[src/rtl/fpmin_argmin_sched_pkg.sv]
// Shared definitions for the argmin sequencer: float field widths, the
// float less-than helper and the accumulator state encoding.
package fpmin_argmin_sched_pkg;

  localparam int FP_EXP_W = 8;
  localparam int FP_MAN_W = 23;
  localparam int FP_DW    = 1 + FP_EXP_W + FP_MAN_W;

  typedef enum logic [1:0] {
    ST_EMPTY  = 2'd0,
    ST_HAVE   = 2'd1,
    ST_RESULT = 2'd2
  } acc_state_e;

  // Sign/magnitude less-than; both zeros compare equal regardless of sign.
  function automatic logic fp_lt(input logic [FP_DW-1:0] a, input logic [FP_DW-1:0] b);
    logic [FP_DW-2:0] mag_a;
    logic [FP_DW-2:0] mag_b;
    logic             lt;
    mag_a = a[FP_DW-2:0];
    mag_b = b[FP_DW-2:0];
    if ((mag_a == '0) && (mag_b == '0)) begin
      lt = 1'b0;
    end else if (a[FP_DW-1] != b[FP_DW-1]) begin
      lt = a[FP_DW-1];
    end else if (a[FP_DW-1]) begin
      lt = (mag_a > mag_b);
    end else begin
      lt = (mag_a < mag_b);
    end
    return lt;
  endfunction

endpackage

[src/rtl/fpmin_argmin_sched_tree.sv]
// Pipelined min tree: one registered compare per level, lane index carried
// along with the value. Ties resolve to the lower lane.
module fpmin_argmin_sched_tree
  import fpmin_argmin_sched_pkg::*;
#(
  parameter int DW = 32,
  parameter int TW = 8,
  parameter int IW = 3
) (
  input  logic             clk,
  input  logic             rst,
  input  logic             ena,
  input  logic [TW*DW-1:0] xd,
  output logic [DW-1:0]    md,
  output logic [IW-1:0]    mi
);

  // Heap layout: node n has children 2n (lower lanes) and 2n+1; leaves at TW..2TW-1.
  logic [DW-1:0] cand_val_s [1:2*TW-1];
  logic [IW-1:0] cand_idx_s [1:2*TW-1];
  logic [DW-1:0] node_val_r [1:TW-1];
  logic [IW-1:0] node_idx_r [1:TW-1];

  for (genvar k = 0; k < TW; k++) begin : g_leaf
    assign cand_val_s[TW+k] = xd[k*DW +: DW];
    assign cand_idx_s[TW+k] = IW'(k);
  end

  for (genvar n = 1; n < TW; n++) begin : g_node
    assign cand_val_s[n] = node_val_r[n];
    assign cand_idx_s[n] = node_idx_r[n];

    // Right child wins only when strictly smaller.
    always_ff @(posedge clk or negedge rst) begin
      if (!rst) begin
        node_val_r[n] <= '0;
        node_idx_r[n] <= '0;
      end else if (ena) begin
        if (fp_lt(cand_val_s[2*n+1], cand_val_s[2*n])) begin
          node_val_r[n] <= cand_val_s[2*n+1];
          node_idx_r[n] <= cand_idx_s[2*n+1];
        end else begin
          node_val_r[n] <= cand_val_s[2*n];
          node_idx_r[n] <= cand_idx_s[2*n];
        end
      end
    end
  end

  assign md = node_val_r[1];
  assign mi = node_idx_r[1];

endmodule

[src/rtl/fpmin_argmin_sched.sv]
// Argmin sequencer: feeds beats into the min tree, tags them with batch/last,
// and folds tree outputs into a per-query global minimum with valid/ready out.
module fpmin_argmin_sched
  import fpmin_argmin_sched_pkg::*;
#(
  parameter int DW = 32,
  parameter int TW = 8,
  parameter int IW = 3,
  parameter int GW = 16
) (
  input  logic             clk,
  input  logic             rst,
  input  logic             in_valid,
  output logic             in_ready,
  input  logic [TW*DW-1:0] in_data,
  input  logic             in_last,
  output logic             out_valid,
  input  logic             out_ready,
  output logic [GW-1:0]    out_idx,
  output logic [DW-1:0]    out_data,
  output logic             busy,
  output logic             ovf
);

  localparam int BW = GW - IW;

  typedef struct packed {
    logic          vld;
    logic          last;
    logic [BW-1:0] batch;
  } tag_t;

  logic          run_r;
  logic          stall_s;
  logic          ena_s;
  logic          beat_s;
  logic [BW-1:0] batch_r;
  logic          ovf_r;
  tag_t          tag_r [IW];
  logic [IW-1:0] tag_vld_s;
  logic [DW-1:0] root_val_s;
  logic [IW-1:0] root_idx_s;
  logic          exit_vld_s;
  logic          exit_last_s;
  acc_state_e    state_r;
  acc_state_e    next_state_s;
  logic          load_s;
  logic [GW-1:0] acc_idx_r;
  logic [DW-1:0] acc_val_r;

  assign stall_s = (state_r == ST_RESULT) & ~out_ready;
  assign ena_s   = ~stall_s;
  assign in_ready = run_r & ~stall_s;
  assign beat_s  = in_valid & in_ready;

  fpmin_argmin_sched_tree #(.DW(DW), .TW(TW), .IW(IW)) u_tree (
    .clk (clk),
    .rst (rst),
    .ena (ena_s),
    .xd  (in_data),
    .md  (root_val_s),
    .mi  (root_idx_s)
  );

  // Holds in_ready low until the first edge after reset release.
  always_ff @(posedge clk or negedge rst) begin
    if (!rst) begin
      run_r <= 1'b0;
    end else begin
      run_r <= 1'b1;
    end
  end

  // Batch number within the current query; a wrap inside a query is sticky.
  always_ff @(posedge clk or negedge rst) begin
    if (!rst) begin
      batch_r <= '0;
      ovf_r   <= 1'b0;
    end else if (beat_s) begin
      if (in_last) begin
        batch_r <= '0;
      end else begin
        batch_r <= batch_r + BW'(1);
        if (&batch_r) begin
          ovf_r <= 1'b1;
        end
      end
    end
  end

  // Tag stage 0 captures the beat; bubbles enter with vld=0.
  always_ff @(posedge clk or negedge rst) begin
    if (!rst) begin
      tag_r[0] <= '0;
    end else if (ena_s) begin
      tag_r[0] <= '{vld: beat_s, last: in_last, batch: batch_r};
    end
  end

  for (genvar i = 1; i < IW; i++) begin : g_tag
    // Tag shift stays in lockstep with the tree levels.
    always_ff @(posedge clk or negedge rst) begin
      if (!rst) begin
        tag_r[i] <= '0;
      end else if (ena_s) begin
        tag_r[i] <= tag_r[i-1];
      end
    end
  end

  for (genvar i = 0; i < IW; i++) begin : g_vld
    assign tag_vld_s[i] = tag_r[i].vld;
  end

  assign exit_vld_s  = tag_r[IW-1].vld;
  assign exit_last_s = tag_r[IW-1].last;

  // Accumulator next state; a handshake in RESULT processes the exit beat as EMPTY would.
  always_comb begin
    next_state_s = state_r;
    load_s       = 1'b0;
    case (state_r)
      ST_EMPTY: begin
        if (exit_vld_s) begin
          load_s       = 1'b1;
          next_state_s = exit_last_s ? ST_RESULT : ST_HAVE;
        end else begin
          next_state_s = ST_EMPTY;
        end
      end
      ST_HAVE: begin
        if (exit_vld_s) begin
          load_s       = fp_lt(root_val_s, acc_val_r);
          next_state_s = exit_last_s ? ST_RESULT : ST_HAVE;
        end else begin
          next_state_s = ST_HAVE;
        end
      end
      ST_RESULT: begin
        if (!out_ready) begin
          next_state_s = ST_RESULT;
        end else if (exit_vld_s) begin
          load_s       = 1'b1;
          next_state_s = exit_last_s ? ST_RESULT : ST_HAVE;
        end else begin
          next_state_s = ST_EMPTY;
        end
      end
      default: begin
        next_state_s = ST_EMPTY;
      end
    endcase
  end

  // Accumulator state and running minimum pair.
  always_ff @(posedge clk or negedge rst) begin
    if (!rst) begin
      state_r   <= ST_EMPTY;
      acc_idx_r <= '0;
      acc_val_r <= '0;
    end else begin
      state_r <= next_state_s;
      if (load_s) begin
        acc_idx_r <= {tag_r[IW-1].batch, root_idx_s};
        acc_val_r <= root_val_s;
      end
    end
  end

  assign out_valid = (state_r == ST_RESULT);
  assign out_idx   = acc_idx_r;
  assign out_data  = acc_val_r;
  assign busy      = (|tag_vld_s) | (state_r != ST_EMPTY);
  assign ovf       = ovf_r;

endmodule

[config.mk]
export PLATFORM = asap7
export DESIGN_NAME = fpmin_argmin_sched
export DESIGN_NICKNAME = d
export VERILOG_FILES = /design/src/rtl/fpmin_argmin_sched_pkg.sv /design/src/rtl/fpmin_argmin_sched_tree.sv /design/src/rtl/fpmin_argmin_sched.sv
export SDC_FILE = /design/constraint.sdc
export NUM_CORES = 1
export LEC_CHECK = 0
export ABC_AREA = 1
export BUFFER_PORTS_ARGS = -buffer_cell BUFx2_ASAP7_75t_R
export CAP_MARGIN = 20
export CORE_MARGIN = 1
export CORE_UTILIZATION = 45
export CORNER = BC
export CTS_CLUSTER_SIZE = 25
export DETAILED_ROUTE_END_ITERATION = 12
export HOLD_SLACK_MARGIN = 5.0
export PLACE_DENSITY_LB_ADDON = 0.12
export SKIP_CTS_REPAIR_TIMING = 1
export SLEW_MARGIN = 20
export SYNTH_ARGS = -nofsm -noshare
export SYNTH_HDL_FRONTEND = slang
export SYNTH_SLANG_ARGS = --single-unit
[constraint.sdc]
# times in ps, capacitances in fF
create_clock -name clk -period 540 [get_ports clk]
set_input_delay 162 -clock clk [delete_from_list [all_inputs] [get_ports clk]]
set_output_delay 162 -clock clk [all_outputs]
set_load 0.5 [all_outputs]
=== Word-level counts from Yosys, hierarchy flattened ===
Index checks and enable logic that the tools add are counted.

* Shift-type cells: 0
* Reduce and logical (&&, ||, !) cells: 28
* $mul: 0
* Mux-type cells: 55
* Add/subtract/negate cells: 1
* Div/mod/pow operators: 0
* Bitwise gates (word level): 7
* Equality and inequality tests: 10
* Order comparisons: 16

{| class="wikitable"
|+ Operators with widths
! cell !! count
|-
| 31-bit zero test || 16
|-
| 31-bit greater-than comparator || 8
|-
| 31-bit < comparator || 8
|-
| 32-bit 2-to-1 mux || 7
|-
| 1-bit 2-to-1 mux || 38
|-
| 15-bit AND reduction || 1
|-
| 13-bit by 1-bit adder with 13-bit output, second input constant || 1
|-
| 13-bit 2-to-1 mux || 1
|-
| 3-bit 2-to-1 mux || 3
|-
| 1-bit logical AND || 8
|-
| 2-bit 2-to-1 mux || 4
|-
| 1-bit != test || 8
|-
| 2-bit one-hot mux with 3 select lines || 1
|-
| 1-bit bitwise AND || 3
|-
| 1-bit inverter || 3
|-
| 1-bit one-hot mux with 3 select lines || 1
|-
| 3-bit OR reduction || 1
|-
| 2-bit by 1-bit equality test with 1-bit output, second input constant || 1
|-
| 2-bit equality test, second input constant || 1
|-
| 2-bit zero test || 1
|-
| 2-bit nonzero test || 1
|-
| 1-bit OR || 1
|}

* Logic and storage cells: 146
* Bits of input ports: 261
* Bits in writable memories: 0
* Bits in latches: 0
* Output and inout bits: 52
* Memories: 0
* Register bits: 355
* ROM bits: 0

=== Depth between registers and ports, before layout ===
Gate-level depths: netlist of the first run.

* Depth in word-level cells: 6
* Gate-level depth with buffers: 16
* Gate-level depth less buffers: 14

=== Modules after synthesis ===
From an unflattened synthesis of the first run, not the netlist that was laid out.

* Cell total of the unflattened synthesis: 3764
* Area, all modules: 458.585 µm²

{| class="wikitable"
|+ Modules (own cells, without submodules)
! module !! sequential area each (µm²) !! area an instance (µm²) !! instances !! cells each
|-
| fpmin_argmin_sched_tree || 89.842 || 357.589 || 1 || 3026
|-
| fpmin_argmin_sched || 41.699 || 100.996 || 1 || 738
|}

=== Worst setup path before layout of the first run ===
No wires, ideal clock.

* Path type: input -> output
* From: input port out_ready
* To: output port in_ready
* Stages: 4
* Setup slack: 149.7 ps
* Data arrival time: 228.3 ps
* Required time: 378.0 ps
* Cell sequence: BUFx2 NOR2x2 NAND2x2 AND2x2

* Cells in the longest elaborated chain, start to end: 4

{| class="wikitable"
|+ Ends and longest elaborated chain
! what !! line !! source
|-
| start: declaration || fpmin_argmin_sched.sv:18 || <nowiki>input logic out_ready,</nowiki>
|-
| 1-bit inverter || fpmin_argmin_sched.sv:51 || <nowiki>assign stall_s = (state_r == ST_RESULT) & ~out_ready;</nowiki>
|-
| 1-bit bitwise AND || fpmin_argmin_sched.sv:51 ||
|-
| 1-bit inverter || fpmin_argmin_sched.sv:53 || <nowiki>assign in_ready = run_r & ~stall_s;</nowiki>
|-
| 1-bit bitwise AND || fpmin_argmin_sched.sv:53 ||
|-
| end: declaration || fpmin_argmin_sched.sv:14 || <nowiki>output logic in_ready,</nowiki>
|}

Every way passes these cells.

=== Worst setup path after layout of the first run ===
* From: register state_r[1]
* To: output port in_ready

* Cells in the longest elaborated chain, start to end: 4

{| class="wikitable"
|+ Ends and longest elaborated chain
! what !! line !! source
|-
| start: declaration || fpmin_argmin_sched.sv:45 || <nowiki>acc_state_e state_r;</nowiki>
|-
| start signal: assignment || fpmin_argmin_sched.sv:162 || <nowiki>state_r <= next_state_s;</nowiki>
|-
| 2-bit equality test || fpmin_argmin_sched.sv:51 ||
|-
| 1-bit bitwise AND || fpmin_argmin_sched.sv:51 ||
|-
| 1-bit inverter || fpmin_argmin_sched.sv:53 ||
|-
| 1-bit bitwise AND || fpmin_argmin_sched.sv:53 ||
|}

Every way passes these cells.

==> results of run 1 <==
[critical path: cells and delay by family, from the launching register on]
kind	cells	cell delay (ps)
buffers and inverters	1	14
flip-flops	1	78
AND/OR/NAND/NOR	3	81
[cell type report]
type / instances / area share, %
clock inverter: 5 / 0.0889
multi-input combinational: 2636 / 56.5
tie: 348 / 2.99
clock buffer: 31 / 1.55
timing repair buffer: 357 / 5.73
sequential: 347 / 25.9
inverter: 649 / 5.62
tap: 296 / 1.70
[cells in the mapped netlist, types with 6 or more instances]
cell type    instances  share of area [%]
NAND2x1            649                 12
INVx1              640                6.1
OAI21x1            627                 16
DFFASRHQNx1        347                 29
NOR2x1             335                6.4
AND2x2             162                3.1
NOR3x1             113                3.9
AOI21x1            103                2.6
XOR2x2              99                3.4
BUFx2               90                1.4
OR4x1               88                1.9
NAND3x1             87                3.0
AND4x1              82                1.8
AO21x1              75                1.4
XNOR2x2             67                2.3
BUFx3               51               0.97
AOI22x1             30               0.95
OAI22x1             24               0.76
AND3x1              23               0.44
MAJx2               23               0.65
OA21x2              17               0.38
BUFx4f              10               0.25
INVx2                8               0.10
OR5x1                8               0.20
BUFx6f               6               0.19
NOR2x2               6               0.19
[per-layer routing]
layer | wire, um | GRT usage, % | vias to the layer above
M1 | - | - | 12900
M6 | 0 | 0 | 0
M7 | 0 | 0 | -
M3 | 5360 | 22.9 | 1678
M4 | 1000 | 2.72 | 216
M2 | 4860 | 30.6 | 18700
M5 | 226 | 1.45 | 0
[flip-flops by register name (all words and copies together) (netlist names), 2 cells and up]
signal and count:
batch_r 13, out_data 32, out_idx 16, state_r 2
tag_r 43, u_tree.cand_idx_s 10, u_tree.cand_val_s 192, u_tree.md 32
u_tree.mi 3
[power by group through the flow]
stage	clock network, mW	registers (mW)	logic, mW
6_report	0.764	1.85	3.75
3_3_place_gp	0	1.86	3.71
4_1_cts	0.773	1.84	3.73
5_1_grt	0.802	1.87	3.92
3_5_place_dp	0	1.86	3.72
2_1_floorplan	0	1.73	3.27
[final timing paths]
kind                                                         start                            endpoint  slack, ps  cells after the start
worst max-delay path                          state_r[1]$_DFF_PN0_                            in_ready        117                      4
worst min-delay path                               ovf$_DFFE_PN0P_                     ovf$_DFFE_PN0P_         38                      1
worst max register to register  u_tree.cand_val_s[382]$_DFFE_PN0N_  u_tree.cand_val_s[442]$_DFFE_PN0N_        162                     14
worst min register to register                     ovf$_DFFE_PN0P_                     ovf$_DFFE_PN0P_         38                      1
max in group asynchronous                                      rst             out_data[2]$_DFFE_PN0P_        321                      3
min in group asynchronous                                      rst            out_data[20]$_DFFE_PN0P_         91                      1
[logic make-up (layout without fill, tap and decap cells)]
family                     Yosys count  in the layout
other                                1            348
xor gates and xnor gates           168            168
and+or+nand+nor                   1565           1565
AOI/OAI and AO/OA                  880            880
buffers and inverters              813           1042
adders and majority gates           23             23
DFF                                347            347
[stage by stage]
stage / worst slack (ps) / hold slack (ps) / utilization (%)
floorplan: 150 / 35.9 / -
global placement: 88.4 / 37.5 / 49.1
detailed placement: 86.2 / 37.3 / 49.1
CTS: 117 / 38.1 / 49.9
global route: 106 / 39.4 / 49.9
finish: 117 / 37.5 / 49.9
==> reports/qor.txt, run 1 <==
Ys async rst share = 100%
Min-Delay Path Class = flip-flop to flip-flop
Most frequent cells in the layout = NAND2x1, INVx1, OAI21x1
Synth Area per Inst = 0.121 um^2
Startpoint Class = flip-flop
Vias in the first global route = 30.4k
Slew HR = 13.7%
Worst path slowest cell = DFFASRHQNx1
Final std cells w/o fill = 4669
Critical path class = flip-flop to primary output
Critical path capture point type = primary output
Measured slew at the worst slew-check pin = 276 ps
Largest net degree at the start of global routing = 100
VDD IR max = 10.1 mV
Clk pin slew, worst setup/hold paths = 14 ps
Synth cell types = 41
CTS tree = done
CP Max Fanout = 8
Adder-cell share of the synthesized area = 0.655%
GRT overflow = 0
Initial core utilization = 45.3%
Slowest Stage Delay on Critical Path = 78 ps
Max Transition Viols Final = 0
Mapped Cells = 3797
Area taken by flip-flops and latches = 132 um^2
Predominant post-synthesis flop cell = DFFASRHQNx1
Via count = 33.5k
Fin nets = 4620
First-pass GRT wire length = 17300 um
Post-route ant nets = 0
Multi-input gate area = 287 um^2
CTS buffer count = 20
Fin crit period = 423 ps
Pwr/cell area = 12500 nW/um^2
Synth Register Bits = 347
Clock Skew = 8.24 ps
Sw Ratio = 47.8%
DP Wirelength = 9410 um
H-Tree Depth = 1
Comb power frac = 58.9%
Worst path cell trace = NOR2x2, NAND2x2, AND2x2, BUFx2
Compound-Gate Fraction of Synth Area = 22.1%
Mapped cell area = 461 um^2
CP required = 378 ps
Routed vias/inst = 7.18
Maximum Capacitance Violations = 0
Leak = 270 nW
Area Growth Syn to Fin = 10.3%
Seq pwr share = 29.1%
GP Congestion = 0.603
CTS sink cnt = 347
NetSw = 3.04 mW
Internal power = 3.32 mW
Fin crit share = 78.4%
Fillers = 5701
Clock buffer depth = 3
Fin area = 509 um^2
Final hold vios = 0
Post-synthesis simple-gate area fraction = 33.7%
Root Driver = BUFx8
IO Port Bufs = 312
Most common cell after layout, fill and taps aside = NAND2x1
Share of layout cells above drive strength 1 = 18.1%
Number of synthesis warnings = 1
RSZ-0062 raised after global routing = no
Routed wire per std cell = 2.45 um
Clock Latency Late Sink = 72 ps
Total power = 6.36 mW
Die ar. = 1160 um^2
Critical Path AT = 261 ps
Largest family of logic cells by synthesized area = simple AND/OR/NAND/NOR gates
Die X = 34.0 um
Status = completed
Ant diodes = 0
Post-synthesis xor/xnor area fraction = 5.85%
Final setup violation count = 0
First-pass iteration count of the detailed router = 4
Fmax = 2.36 GHz
GRT Total Usage = 11.8%
Final wirelength = 11500 um
Clk pwr share = 12.0%
Setup TNS = 0 ps
Dpl cells = 4632
Ports = 313
DRT iter0 DRCs = 605
Post-DP Area = 500 um^2
Rows = 118
Die Y-Extent = 34.0 um
Number of remaining DRC errors = 0
Core Box Area = 1020 um^2
Sequential area share after synthesis = 28.5%
Note: power is estimated with default switching activity, not from simulation.
==> run 2: changes to the inputs <==
==> constraint.sdc (replaced) <==
# times in ps, capacitances in fF
create_clock -name clk -period 380 [get_ports clk]
set_input_delay 114 -clock clk [delete_from_list [all_inputs] [get_ports clk]]
set_output_delay 114 -clock clk [all_outputs]
set_load 0.5 [all_outputs]
==> reports/qor.txt, run 2 (synthesis gave the netlist of run 1 again) <==
Seq pwr share = 28.8%
Path depth of the worst reg2reg path = 14
Worst R2R End = u_tree.cand_val_s[385]$_DFFE_PN0N_
Leak = 275 nW
VDD IR max = 9.55 mV
Critical path class = flip-flop to flip-flop
Most frequent cells in the layout = NAND2x1, INVx1, OAI21x1
CP Max Fanout = 17
Clock Latency Late Sink = 73 ps
Internal power = 4.69 mW
NetSw = 4.35 mW
Routed vias/inst = 7.28
CTS buffer count = 20
DRT M2 WL = 4910 um
Ports = 313
Largest net degree at the start of global routing = 75
Slack of the worst reg-to-reg path = 46 ps
CTS sink cnt = 347
Clk pwr share = 12.1%
IO Port Bufs = 312
H-Tree Depth = 1
Ant diodes = 0
Most common cell after layout, fill and taps aside = NAND2x1
Min-delay src = ovf$_DFFE_PN0P_
Post-route ant nets = 0
Critical Path AT = 390 ps
Clk pin slew, worst setup/hold paths = 14 ps
DRT iter0 DRCs = 582
Area Growth Syn to Fin = 11.3%
Sw Ratio = 48.2%
Fin crit period = 334 ps
Core Box Area = 1020 um^2
Fillers = 5918
Die ar. = 1160 um^2
Setup TNS = 0 ps
Final wirelength = 11600 um
Final core utilization = 50.4%
First-pass GRT wire length = 17400 um
Clock Skew = 8.79 ps
CP required = 436 ps
Critical path capture point type = flip-flop
Fin nets = 4656
Status = completed
Comb power frac = 59.1%
Routed length on M3 = 5510 um
GP Congestion = 0.618
CP startpoint = u_tree.cand_val_s[286]$_DFFE_PN0N_
Rows = 118
Final hold vios = 0
Startpoint Class = flip-flop
Number of remaining DRC errors = 0
Fin crit share = 87.9%
GRT Total Usage = 11.9%
GRT overflow = 0
Initial core utilization = 45.3%
First-pass iteration count of the detailed router = 4
Maximum Capacitance Violations = 0
Routed wire per std cell = 2.47 um
RSZ-0062 raised after global routing = no
CTS tree = done
Root Driver = BUFx8
Fmax = 2.99 GHz
Total power = 9.04 mW
Measured slew at the worst slew-check pin = 230 ps
Worst hold slack = 38.0 ps
Slew HR = 28.1%
Largest register FFs = 192
Die X = 34.0 um
Critical R2R Launch = u_tree.cand_val_s[286]$_DFFE_PN0N_
DP Wirelength = 9610 um
Min-Delay Path Class = flip-flop to flip-flop
Vias in the first global route = 30.7k
Clock buffer depth = 3
Max Transition Viols Final = 0
Critical path capture point = u_tree.cand_val_s[385]$_DFFE_PN0N_
Via count = 34.2k
M4 WL = 961 um
Die Y-Extent = 34.0 um
Pwr/cell area = 17600 nW/um^2
Final setup violation count = 0
Share of layout cells above drive strength 1 = 18.7%
==> run 2: power groups by stage <==
stage                     sequential [mW]  combinational, mW  clock (mW)
final                                2.61               5.35        1.09
after global placement               2.63               5.31           0
after detailed placement             2.63               5.33           0
after global routing                 2.63               5.59        1.14
after floorplan                      2.45               4.65           0
after CTS                            2.60               5.34        1.11
==> run 2: stage by stage <==
| step | setup slack (ps) | std cells | area (um^2) |
|---|---|---|---|
| 2_1_floorplan | 48.0 | 4144 | 476 |
| 3_3_place_gp | 18.3 | 4669 | 505 |
| 3_5_place_dp | 18.1 | 4669 | 505 |
| 4_1_cts | 53.8 | 4703 | 513 |
| 5_1_grt | 35.5 | 4703 | 513 |
| 6_report | 46.0 | 4703 | 513 |
==> run 2: critical path: stages (launching register included) <==
cell and delay [ps]:
DFFASRHQNx1 55, INVx1 29, NAND2x1 16, AOI21x1 10
NAND3x1 25, NOR2x2 19, NAND2x1 19, INVx1 11
OAI21x1 7, NAND2x1 8, AOI21x1 16, NAND2x2 26
BUFx3 33, AND2x2 23, OAI21x1 9
==> run 2: routing by layer <==
layer,vias up,global-route usage [%],share of wire [%]
M6,0,0,0
M2,19300,31.1,42
M1,13000,-,-
M4,228,2.13,8.3
M5,0,1.47,2.0
M7,-,0,0
M3,1712,23.4,47
==> run 2: worst min path at each step <==
| stage | end | cells past startpoint |
|---|---|---|
| floorplan | ovf$_DFFE_PN0P_ | 1 |
| detailed placement | ovf$_DFFE_PN0P_ | 1 |
| global route | ovf$_DFFE_PN0P_ | 1 |
| CTS | ovf$_DFFE_PN0P_ | 1 |
| finish | ovf$_DFFE_PN0P_ | 1 |
| global placement | ovf$_DFFE_PN0P_ | 1 |
==> run 2: cell type report <==
| cell class | count | area (um^2) | share of cell area [%] |
|---|---|---|---|
| Multi-Input combinational cell | 2636 | 287 | 56.0 |
| Tie cell | 348 | 15.2 | 2.97 |
| Timing Repair Buffer | 393 | 33.4 | 6.52 |
| Clock buffer | 31 | 7.87 | 1.53 |
| Tap cell | 296 | 8.63 | 1.68 |
| Clock inverter | 3 | 0.554 | 0.108 |
| Inverter | 649 | 28.6 | 5.57 |
| Sequential cell | 347 | 132 | 25.6 |
